`src/rtl/gamma_cycle_sched_if.sv`:
```
// Control/result bundle between gamma_cycle_sched, the network start/done control
// and the bank of temporal lanes it sequences.
interface gamma_cycle_sched_if #(
  parameter int GAMMA_CYCLE_WIDTH = 16,
  parameter int NUM_LANES         = 4
);
  localparam int TW = $clog2(GAMMA_CYCLE_WIDTH) + 1;
  localparam int IW = $clog2(NUM_LANES);

  logic                    start;
  logic [NUM_LANES-1:0]    lane_q;
  logic                    lane_rst;
  logic                    busy;
  logic                    done;
  logic [NUM_LANES*TW-1:0] spike_time;
  logic [NUM_LANES-1:0]    spike_valid;
  logic [IW-1:0]           winner_idx;
  logic                    winner_valid;

  modport master (
    output start, lane_q,
    input  lane_rst, busy, done, spike_time, spike_valid, winner_idx, winner_valid
  );

  modport slave (
    input  start, lane_q,
    output lane_rst, busy, done, spike_time, spike_valid, winner_idx, winner_valid
  );
endinterface

```
`src/rtl/gamma_cycle_sched.sv`:
```
// Gamma-cycle sequencer: clear lanes, time the compute window, capture first spikes,
// resolve the earliest lane. Define GAMMA_AUTO_RESTART_EN for free-running cycles.
module gamma_cycle_sched #(
  parameter int GAMMA_CYCLE_WIDTH = 16,
  parameter int NUM_LANES         = 4,
  parameter int CLR_CYCLES        = 2
) (
  input  logic               aclk,
  input  logic               grst_n,
  gamma_cycle_sched_if.slave sif
);
  localparam int TW      = $clog2(GAMMA_CYCLE_WIDTH) + 1;
  localparam int IW      = $clog2(NUM_LANES);
  localparam int CNT_MAX = (GAMMA_CYCLE_WIDTH > CLR_CYCLES) ? GAMMA_CYCLE_WIDTH : CLR_CYCLES;
  localparam int CW      = $clog2(CNT_MAX) + 1;
  localparam logic [TW-1:0] T_INF    = TW'(GAMMA_CYCLE_WIDTH);
  localparam logic [CW-1:0] CLR_LAST = CW'(CLR_CYCLES - 1);
  localparam logic [CW-1:0] CYC_LAST = CW'(GAMMA_CYCLE_WIDTH - 1);

  typedef enum logic [2:0] {
    S_IDLE, S_CLEAR, S_COMPUTE, S_RESOLVE, S_DONE
  } state_t;

  state_t                  r_state;
  state_t                  w_state_next;
  logic [CW-1:0]           r_cnt;
  logic                    w_clr_exit;
  logic                    w_cmp_last;
  logic                    r_lane_rst;
  logic                    r_busy;
  logic                    r_done;
  logic                    w_lane_rst_next;
  logic                    w_busy_next;
  logic                    w_done_next;
  logic [TW-1:0]           r_spike_time [NUM_LANES];
  logic [NUM_LANES-1:0]    r_spike_valid;
  logic [IW-1:0]           r_winner_idx;
  logic                    r_winner_valid;
  logic [IW-1:0]           w_best_idx;
  logic [TW-1:0]           w_best_time;
  logic                    w_best_any;
  logic [NUM_LANES*TW-1:0] w_spike_time_flat;

  assign w_clr_exit = (r_state == S_CLEAR)   && (r_cnt == CLR_LAST);
  assign w_cmp_last = (r_state == S_COMPUTE) && (r_cnt == CYC_LAST);

  always_ff @(posedge aclk or negedge grst_n) begin
    if (!grst_n) begin
      r_state <= S_IDLE;
      r_cnt   <= '0;
    end else begin
      r_state <= w_state_next;
      if (w_clr_exit || w_cmp_last || ((r_state != S_CLEAR) && (r_state != S_COMPUTE)))
        r_cnt <= '0;
      else
        r_cnt <= r_cnt + CW'(1);
    end
  end

  always_comb begin
    w_state_next = r_state;
    unique case (r_state)
      S_IDLE:    if (sif.start) w_state_next = S_CLEAR;
      S_CLEAR:   if (w_clr_exit) w_state_next = S_COMPUTE;
      S_COMPUTE: if (w_cmp_last) w_state_next = S_RESOLVE;
      S_RESOLVE: w_state_next = S_DONE;
`ifdef GAMMA_AUTO_RESTART_EN
      S_DONE:    w_state_next = S_CLEAR;
`else
      S_DONE:    w_state_next = S_IDLE;
`endif
      default:   w_state_next = S_IDLE;
    endcase
  end

  // lane_rst tracks the state it frames; busy/done trail the state by one edge so
  // done rises only once the resolved winner is already in its register.
  always_comb begin
    w_lane_rst_next = (w_state_next == S_CLEAR);
    w_busy_next     = (r_state == S_CLEAR) || (r_state == S_COMPUTE) || (r_state == S_RESOLVE);
    w_done_next     = (r_state == S_DONE);
  end

  always_ff @(posedge aclk or negedge grst_n) begin
    if (!grst_n) begin
      r_lane_rst <= 1'b1;
      r_busy     <= 1'b0;
      r_done     <= 1'b0;
    end else begin
      r_lane_rst <= w_lane_rst_next;
      r_busy     <= w_busy_next;
      r_done     <= w_done_next;
    end
  end

  // Results are wiped on the last clear edge so they stay readable during done,
  // even when the next cycle starts immediately.
  always_ff @(posedge aclk or negedge grst_n) begin
    if (!grst_n) begin
      for (int i = 0; i < NUM_LANES; i++) r_spike_time[i] <= T_INF;
      r_spike_valid <= '0;
    end else if (w_clr_exit) begin
      for (int i = 0; i < NUM_LANES; i++) r_spike_time[i] <= T_INF;
      r_spike_valid <= '0;
    end else if (r_state == S_COMPUTE) begin
      for (int i = 0; i < NUM_LANES; i++) begin
        if (sif.lane_q[i] && !r_spike_valid[i]) begin
          r_spike_time[i]  <= TW'(r_cnt);
          r_spike_valid[i] <= 1'b1;
        end
      end
    end
  end

  // Strict less-than keeps the lowest index on ties.
  always_comb begin
    w_best_idx  = '0;
    w_best_time = T_INF;
    w_best_any  = 1'b0;
    for (int i = 0; i < NUM_LANES; i++) begin
      if (r_spike_valid[i] && (!w_best_any || (r_spike_time[i] < w_best_time))) begin
        w_best_idx  = IW'(i);
        w_best_time = r_spike_time[i];
        w_best_any  = 1'b1;
      end
    end
  end

  always_ff @(posedge aclk or negedge grst_n) begin
    if (!grst_n) begin
      r_winner_idx   <= '0;
      r_winner_valid <= 1'b0;
    end else if (w_clr_exit) begin
      r_winner_valid <= 1'b0;
    end else if (r_state == S_RESOLVE) begin
      r_winner_idx   <= w_best_idx;
      r_winner_valid <= w_best_any;
    end
  end

  for (genvar gi = 0; gi < NUM_LANES; gi++) begin : g_flat
    assign w_spike_time_flat[gi*TW +: TW] = r_spike_time[gi];
  end

  assign sif.lane_rst     = r_lane_rst;
  assign sif.busy         = r_busy;
  assign sif.done         = r_done;
  assign sif.spike_time   = w_spike_time_flat;
  assign sif.spike_valid  = r_spike_valid;
  assign sif.winner_idx   = r_winner_idx;
  assign sif.winner_valid = r_winner_valid;
endmodule

```
`src/flat_wrapper.sv`:
```
// flat-port wrapper written by rule: the top's interface ports become plain ports
module gamma_cycle_sched_flat 
#(
  parameter int GAMMA_CYCLE_WIDTH = 16,
  parameter int NUM_LANES         = 4,
  parameter int CLR_CYCLES        = 2
)
  (aclk, grst_n, sif_start, sif_lane_q, sif_lane_rst, sif_busy, sif_done, sif_spike_time, sif_spike_valid, sif_winner_idx, sif_winner_valid);
  gamma_cycle_sched_if #(.GAMMA_CYCLE_WIDTH(GAMMA_CYCLE_WIDTH), .NUM_LANES(NUM_LANES)) sif_i ();
  input  logic aclk;
  input  logic grst_n;
  input wire logic [$bits(sif_i.start)-1:0] sif_start;
  input wire logic [$bits(sif_i.lane_q)-1:0] sif_lane_q;
  output wire logic [$bits(sif_i.lane_rst)-1:0] sif_lane_rst;
  output wire logic [$bits(sif_i.busy)-1:0] sif_busy;
  output wire logic [$bits(sif_i.done)-1:0] sif_done;
  output wire logic [$bits(sif_i.spike_time)-1:0] sif_spike_time;
  output wire logic [$bits(sif_i.spike_valid)-1:0] sif_spike_valid;
  output wire logic [$bits(sif_i.winner_idx)-1:0] sif_winner_idx;
  output wire logic [$bits(sif_i.winner_valid)-1:0] sif_winner_valid;
  assign sif_i.start = sif_start;
  assign sif_i.lane_q = sif_lane_q;
  assign sif_lane_rst = sif_i.lane_rst;
  assign sif_busy = sif_i.busy;
  assign sif_done = sif_i.done;
  assign sif_spike_time = sif_i.spike_time;
  assign sif_spike_valid = sif_i.spike_valid;
  assign sif_winner_idx = sif_i.winner_idx;
  assign sif_winner_valid = sif_i.winner_valid;
  gamma_cycle_sched #(.GAMMA_CYCLE_WIDTH(GAMMA_CYCLE_WIDTH), .NUM_LANES(NUM_LANES), .CLR_CYCLES(CLR_CYCLES)) u_core (.aclk(aclk), .grst_n(grst_n), .sif(sif_i));
endmodule
```
`config.mk`:
```
export PLATFORM = ihp-sg13g2
export DESIGN_NAME = gamma_cycle_sched_flat
export DESIGN_NICKNAME = d
export VERILOG_FILES = /design/src/rtl/gamma_cycle_sched_if.sv /design/src/rtl/gamma_cycle_sched.sv /design/src/flat_wrapper.sv
export SDC_FILE = /design/constraint.sdc
export NUM_CORES = 1
export LEC_CHECK = 0
export BUFFER_PORTS_ARGS = -buffer_cell sg13g2_buf_2
export CELL_PAD_IN_SITES_DETAIL_PLACEMENT = 1
export CELL_PAD_IN_SITES_GLOBAL_PLACEMENT = 2
export CORE_ASPECT_RATIO = 0.9
export CORE_MARGIN = 20
export CORE_UTILIZATION = 34
export CTS_BUF_LIST = sg13g2_buf_8
export CTS_CLUSTER_SIZE = 8
export DETAILED_ROUTE_END_ITERATION = 8
export HOLD_SLACK_MARGIN = 0.08
export PLACE_DENSITY = 0.86
export RECOVER_POWER = 25
export SLEW_MARGIN = 30
export SYNTH_ARGS = -nofsm -noshare
export SYNTH_HDL_FRONTEND = slang
export SYNTH_SLANG_ARGS = --single-unit
```
`constraint.sdc`:
```
create_clock -name aclk -period 1.92 [get_ports aclk]
set_clock_uncertainty 0.15 [all_clocks]
set_input_delay 0.288 -clock aclk [delete_from_list [all_inputs] [get_ports aclk]]
set_output_delay 0.288 -clock aclk [all_outputs]
set_load 0.01 [all_outputs]
```
Word level (Yosys, flattened, before mapping). Cells that the tools add are included.

Reductions and logical operators: 36. Mux-type cells: 29. Bitwise operators: 1. $lt $le $gt $ge: 3. Equal/unequal tests: 9. Add/sub/neg operators: 1.

Operator list (count): $mux W20 (2); $mux W5 (8); $lt A5 B5 Y1 (3); $pmux W3 S4 (1); $reduce_bool A2 Y1 (6); $mux W1 (11); $logic_and A1 B1 Y1 (10); $reduce_and A2 Y1 (5); $mux W3 (3); $mux W4 (2); $logic_not A1 Y1 (7); $logic_or A1 B1 Y1 (7); $eq A3 B1 Y1 const B (2); $eq A3 B2 Y1 const B (2); $add A5 B1 Y5 const B (1); $eq A5 B1 Y1 const B (1); $eq A5 B4 Y1 const B (1); $mux W2 (2); $eq A3 B3 Y1 const B (1); $logic_not A3 Y1 (1); $ne A3 B1 Y1 const B (1); $ne A3 B2 Y1 const B (1); $not A1 Y1 (1).

Register bits: 38. Output and inout port bits: 30. Word-level logic and storage cells: 94. Input bits: 7.

Depth between registers and ports, before layout. Gate-level depths: netlist of run 1.

Depth after elaboration: 15. Depth in mapped cells: 12. Gate-level depth less buffers: 11.

Worst setup path after synthesis of run 1. No wires, ideal clock.

Path kind: register to register. From: register u_core.r_spike_time (netlist bit u_core.sif.spike_time[7]). To: register u_core.r_winner_idx[0], in the netlist u_core.sif.winner_idx[0]. Setup time: 134 ps. Data required time: 1636 ps. Cell stages (with the launch flop): 12. Arrival: 1582 ps. Setup slack: 55 ps. Cell sequence: dfrbpq_1 nand2b_1 nand4_1 nor3_2 nor2_2 a21o_1 a221oi_1 and3_2 nor2_2 mux2_1 o21ai_1 nand4_1.

Word-level cells in the longest chain between the ends: 12.

RTL lines: start: declaration (line gamma_cycle_sched.sv:35) `logic [TW-1:0] r_spike_time [NUM_LANES];`; start signal: indexed assignment (line gamma_cycle_sched.sv:108) `r_spike_time[i] <= TW'(r_cnt);`; $lt A5 B5 Y1 (line gamma_cycle_sched.sv:121) `if (r_spike_valid[i] && (!w_best_any || (r_spike_time[i] < w_best_time))) begin`; $logic_or A1 B1 Y1 (line gamma_cycle_sched.sv:121); $logic_and A1 B1 Y1 (line gamma_cycle_sched.sv:121); $mux W5 or $mux W1 (tied branches) (line gamma_cycle_sched.sv:121); $lt A5 B5 Y1 or $logic_not A1 Y1 (tied branches) (line gamma_cycle_sched.sv:121); $logic_or A1 B1 Y1 (line gamma_cycle_sched.sv:121); $logic_and A1 B1 Y1 (line gamma_cycle_sched.sv:121); $mux W5 or $mux W1 (tied branches) (line gamma_cycle_sched.sv:121); $lt A5 B5 Y1 or $logic_not A1 Y1 (tied branches) (line gamma_cycle_sched.sv:121); $logic_or A1 B1 Y1 (line gamma_cycle_sched.sv:121); $logic_and A1 B1 Y1 (line gamma_cycle_sched.sv:121); $mux W2 * (line gamma_cycle_sched.sv:121); end signal: assignment (line gamma_cycle_sched.sv:136) `r_winner_idx <= w_best_idx;`; end: declaration (line gamma_cycle_sched.sv:37) `logic [IW-1:0] r_winner_idx;`.

Every way passes the cells marked *; elsewhere a longest branch is shown, timed or not. A chain may end at the register's enable or synchronous reset.

Final worst setup path of run 1.
From: register u_core.r_spike_time (netlist bit u_core.sif.spike_time[8]). To: register u_core.r_winner_idx[0], in the netlist u_core.sif.winner_idx[0].

Same word-level chain as after synthesis.

==> flow_summary.ini, run 1 <==
[sta]
setup_ws_ps = -80.0
tightest_slew_ps = 329
slew_violations = 0
period_minus_slack_ps = 2000
drv_fanout = 0
final.period_utilization_pct = 104
clock.fmax_mhz = 500
finalSetupTns_ps = -130
setup_violations = 2
slew_headroom_pct = 86.9
finalHoldViolCount = 0
rsz0062_at_grt = yes

[yosys]
synth_area_per_cell_um2 = 16.0
synthCells = 232
yosys_register_bits = 38
synth_warnings = 1
syn_area_um2 = 3710
synth_cell_types = 32
synth-simple-area-share_pct = 23.3
synthMuxAreaShare_pct = 6.89
synth_comb_area_leader = simple AND/OR/NAND/NOR gates
synth_top_cell_by_area = dfrbpq_1
synth_area_leaders = dfrbpq_1 50%, mux2_1 6.4%, o21ai_1 5.4%, nor2_1 5.3%, a21oi_1 4.9%
synthFlopType = dfrbpq_1
seq_area_frac_synth_pct = 50.1
syn-num-nets = 239
synth_compound_area_share_pct = 14.4
yosysTopAreaCellShare_pct = 50.1
synthXorXnorAreaFrac_pct = 0.782

[grt]
track_usage_pct = 5.76
grt-ovfl-total = 0
antenna_found_initial = 0
grt_max_degree = 9
grt_pass1_wl_um = 13200
grt_pass1_vias = 2033

[floorplan]
rows = 25
fp.coreArea_um2 = 10400
fp.dieH_um = 139
die_area_um2 = 20900
taps = 0
die_x_um = 150
initial_core_util_pct = 35.7
num_io_pins = 37

[setup_path]
cp-end-kind = flip-flop
setup.worst_path.start_class = flip-flop
reg2reg_setup_slack_ps = -80
required_ps = 1810
critPathKind = reg -> reg
crit_arrival_ps = 1890
cp_max_fo = 5

[detailed_routing]
drt-total-wl_um = 8660
drc = 0
vias_per_cell = 5.99
drt_iter0_drc = 63
wl_per_cell_um = 26.8
drtAntennaViolNets = 0
dr.pass1.iters = 4
vias = 1934

[place]
pre_cts_slack_ps = -96.7
io_buffers = 36
post-place-cells = 300
routabilityCongestion = 0.468
dpl.hpwl_um = 6810

[clocking]
htreeDepth = 3
cts.reportedPaths.clkPinSlew_ps = 30
clockBufferDepth = 2
hold_buffers = 0
numClockSinks = 38
cts-root-buf = buf_8
cts_made_buffers = 9
cts_tree = done
clk_latency_ps = 170

[hold_path]
hp-class = reg -> reg

[cells_and_area]
layout_common_cells = 53 x buf_1, 35 x dfrbpq_1, 30 x buf_2
area_growth_pct = 23.6
drive_gt1_share_pct = 17.0
antenna_cells = 0
layout.nets = 330
final_common_cell = buf_1
stdcell_count = 323

[power_and_ir_drop]
power_density_nw_per_um2 = 701
ir_drop_uv = 10400
power.total_mw = 3.21
leakage_nw = 353

[outcome]
status = finished with violations
violations = setup timing

[run]
max-cap-violations = 0
-- metal layers --
layer,track usage [%],vias to the layer above,wire [um]
Metal1,-,1017,-
Metal2,14.5,892,4870
Metal3,9.12,25,3710
Metal4,0,0,81
Metal5,0,-,0
-- cell usage after synthesis (4+ instances only) --
| master | instances |
|---|---|
| nor3_1 | 7 |
| dfrbpq_1 | 38 |
| nand2b_1 | 9 |
| a21oi_1 | 20 |
| inv_1 | 22 |
| o21ai_1 | 22 |
| and2_1 | 4 |
| mux2_1 | 13 |
| nand4_1 | 4 |
| nand3_1 | 6 |
| a22oi_1 | 4 |
| nand2_1 | 19 |
| nor2b_1 | 4 |
| nor2_1 | 27 |
-- where the power goes --
group / internal, mW / switching, mW
registers: 1.42 / 0.127
clock network: 0.347 / 0.211
logic: 0.492 / 0.616
total: 2.26 / 0.954
-- critical path: stages, from the launching register on --
cell      delay, ps
dfrbpq_1        190
nor2b_1          90
o21ai_1         150
nand3_1         180
nor2_2          140
a22oi_1         140
or3_1           190
and3_2          120
nor2_2           90
mux2_1          180
o21ai_1         130
nand4_1         110
-- through the flow --
| step | hold WS [ps] | util [%] | cell area [um^2] |
|---|---|---|---|
| after floorplan | 156 | - | 3710 |
| after global placement | 149 | 41.0 | 4260 |
| after detailed placement | 154 | 41.0 | 4260 |
| after CTS | 157 | 43.4 | 4500 |
| after global routing | 167 | 44.2 | 4590 |
| final | 160 | 44.2 | 4590 |
-- flip-flops by register name, summed over array words and instances, names as in the netlist --
name and flops:
u_core.sif.spike_time 20, u_core.r_cnt 5, u_core.sif.spike_valid 4, u_core.r_state 3
u_core.sif.winner_idx 2, u_core.sif.busy 1, u_core.sif.done 1, u_core.sif.lane_rst 1
u_core.sif.winner_valid 1
-- kinds of logic (layout without fill, tap and decap cells) --
group / Yosys count / after routing
DFF: 38 / 38
muxes: 14 / 14
buffers and inverters: 26 / 117
xor gates and xnor gates: 2 / 2
AOI/OAI and AO/OA: 54 / 54
and+or+nand+nor: 98 / 98
-- layout make-up --
cell class | instances | area [um^2]
clock buffers | 9 | 212
inverters | 22 | 120
fillers | 759 | 5800
flip-flops and latches | 38 | 1870
clock inverters | 2 | 10.9
multi-input cells | 168 | 1710
repair buffers | 84 | 671
-- what timing repair did --
item	4_1_cts	5_1_grt
setup buffers	3	9
cloned	0	0
pin swaps	5	16
gates resized for setup	1	5
endpoints found under the setup margin	2	2
-- worst paths after layout --
check | cells after the start | start | end
worst min-delay path | 2 | u_core.sif.spike_valid[1]$_DFFE_PN0P_ | u_core.sif.spike_valid[1]$_DFFE_PN0P_
worst max register to register | 11 | u_core.sif.spike_time[8]$_DFFE_PN0P_ | u_core.sif.winner_idx[0]$_DFFE_PN0P_
worst min register to register | 2 | u_core.sif.spike_valid[1]$_DFFE_PN0P_ | u_core.sif.spike_valid[1]$_DFFE_PN0P_
min in group asynchronous | 2 | grst_n | u_core.sif.spike_time[7]$_DFFE_PN0P_
worst max-delay path | 11 | u_core.sif.spike_time[8]$_DFFE_PN0P_ | u_core.sif.winner_idx[0]$_DFFE_PN0P_
max in group asynchronous | 3 | grst_n | u_core.r_state[1]$_DFF_PN0_
Note: power is estimated with default switching activity, not from simulation.
==> run 2: changes to the inputs <==
Settings changed: PLACE_DENSITY 0.86 to not set, PLACE_DENSITY_LB_ADDON set to 0.15.
==> run 2 against run 1 <==
Critical path depth grew 1. Clock power grew 3%. Setup slack gained 10 ps. Routed wire length grew 0.73%. Final cell count grew 0.93%. The run still ends with setup timing unresolved. Via count shrank 1.7%. Power grew 1.3%. Sequential share of layout area shrank 0.34 points. Sequential cell count is the same.
==> flow_summary.ini, run 2 (synthesis gave the netlist of run 1 again) <==
[detailed_routing]
drtAntennaViolNets = 0
drt-total-wl_um = 8720
vias_per_cell = 5.83
wl_per_cell_um = 26.8
dr.pass1.iters = 4
vias = 1901
drt_iter0_drc = 105
drc = 0

[cells_and_area]
post-route-util_pct = 44.5
largest_reg_flops = 20
layout_common_cells = 50 x buf_1, 36 x buf_2, 36 x dfrbpq_1
antenna_cells = 0
drive_gt1_share_pct = 18.7
layout.nets = 333
final_common_cell = buf_1
area_growth_pct = 24.5

[sta]
period_minus_slack_ps = 1990
tightest_slew_ps = 345
slew_violations = 0
setup_ws_ps = -70.0
holdWs_ps = 169
rsz0062_at_grt = yes
slew_headroom_pct = 86.2
setup_violations = 2
final.period_utilization_pct = 104
drv_fanout = 0
finalSetupTns_ps = -131
finalHoldViolCount = 0
clock.fmax_mhz = 503

[clocking]
cts-root-buf = buf_8
clk_latency_ps = 170
numClockSinks = 38
clockBufferDepth = 2
cts.reportedPaths.clkPinSlew_ps = 30
cts_tree = done
cts_made_buffers = 9
hold_buffers = 0
htreeDepth = 3

[setup_path]
cp-end-kind = flip-flop
cp_max_fo = 4
critPathKind = reg -> reg
required_ps = 1820
crit_arrival_ps = 1890
setup.worst_path.start_class = flip-flop

[power_and_ir_drop]
power.total_mw = 3.26
power_density_nw_per_um2 = 705
ir_drop_uv = 10400
leakage_nw = 352

[grt]
grt_pass1_vias = 2043
grt_pass1_wl_um = 13600
grt-ovfl-total = 0
antenna_found_initial = 0
grt_max_degree = 9
track_usage_pct = 5.84

[floorplan]
num_io_pins = 37
initial_core_util_pct = 35.7
taps = 0
die_x_um = 150
rows = 25
fp.dieH_um = 139
die_area_um2 = 20900
fp.coreArea_um2 = 10400

[outcome]
violations = setup timing
status = finished with violations

[place]
dpl.hpwl_um = 6770
io_buffers = 36
routabilityCongestion = 0.474

[hold_path]
hp-class = in -> reg

[run]
max-cap-violations = 0
==> run 2: where the power goes <==
part	switching, mW	total [mW]	internal, mW
registers	0.140	1.56	1.42
logic	0.603	1.12	0.518
clock network	0.227	0.574	0.347
==> run 2: worst paths after layout <==
check / from / to / slack, ps / cells after the start
max in group asynchronous: grst_n / u_core.sif.spike_time[17]$_DFFE_PN0P_ / 1030 / 2
min: sif_lane_q[3] / u_core.sif.spike_valid[3]$_DFFE_PN0P_ / 170 / 3
max: u_core.sif.spike_time[5]$_DFFE_PN0P_ / u_core.sif.winner_idx[1]$_DFFE_PN0P_ / -70 / 12
max reg2reg: u_core.sif.spike_time[5]$_DFFE_PN0P_ / u_core.sif.winner_idx[1]$_DFFE_PN0P_ / -70 / 12
min reg2reg: u_core.r_cnt[0]$_DFF_PN0_ / u_core.r_cnt[1]$_DFF_PN0_ / 180 / 2
min in group asynchronous: grst_n / u_core.sif.winner_idx[0]$_DFFE_PN0P_ / 290 / 1
==> run 2: per-stage QoR <==
stage / instances / setup WS [ps] / area [um^2]
after floorplan: 232 / 54.7 / 3710
after global placement: 303 / -49.1 / 4280
after detailed placement: 303 / -92.2 / 4280
after CTS: 318 / -25.4 / 4550
after global routing: 326 / -212 / 4620
final: 326 / -70.0 / 4620
==> run 2: timing repair <==
item	CTS	global route
setup buffers	4	8
pin swaps	10	19
setup endpoints to repair	2	2
gates resized for setup	3	4
==> run 2: routing by layer <==
metal	GRT usage [%]	wire, um	vias to the layer above
Metal4	0	50	0
Metal2	14.3	4860	869
Metal5	0	0	-
Metal3	9.52	3820	9
Metal1	-	-	1023
==> run 2: final cells by class <==
cell class | count | area (um^2)
Clock buffer | 9 | 212
Clock inverter | 2 | 10.9
Fill cell | 752 | 5770
Inverter | 22 | 120
Multi-Input combinational cell | 168 | 1710
Sequential cell | 38 | 1870
Timing Repair Buffer | 87 | 704
==> run 2: worst max-delay path, stage by stage, from the launching register on <==
cell and delay (ps):
dfrbpq_1 180, nand2b_2 120, a221oi_1 200, or3_2 190, a21oi_2 80, a21o_1 130, a221oi_1 170, and3_2 210
nor2_2 60, buf_1 80, mux2_2 140, nand3_1 110, nand3_1 60
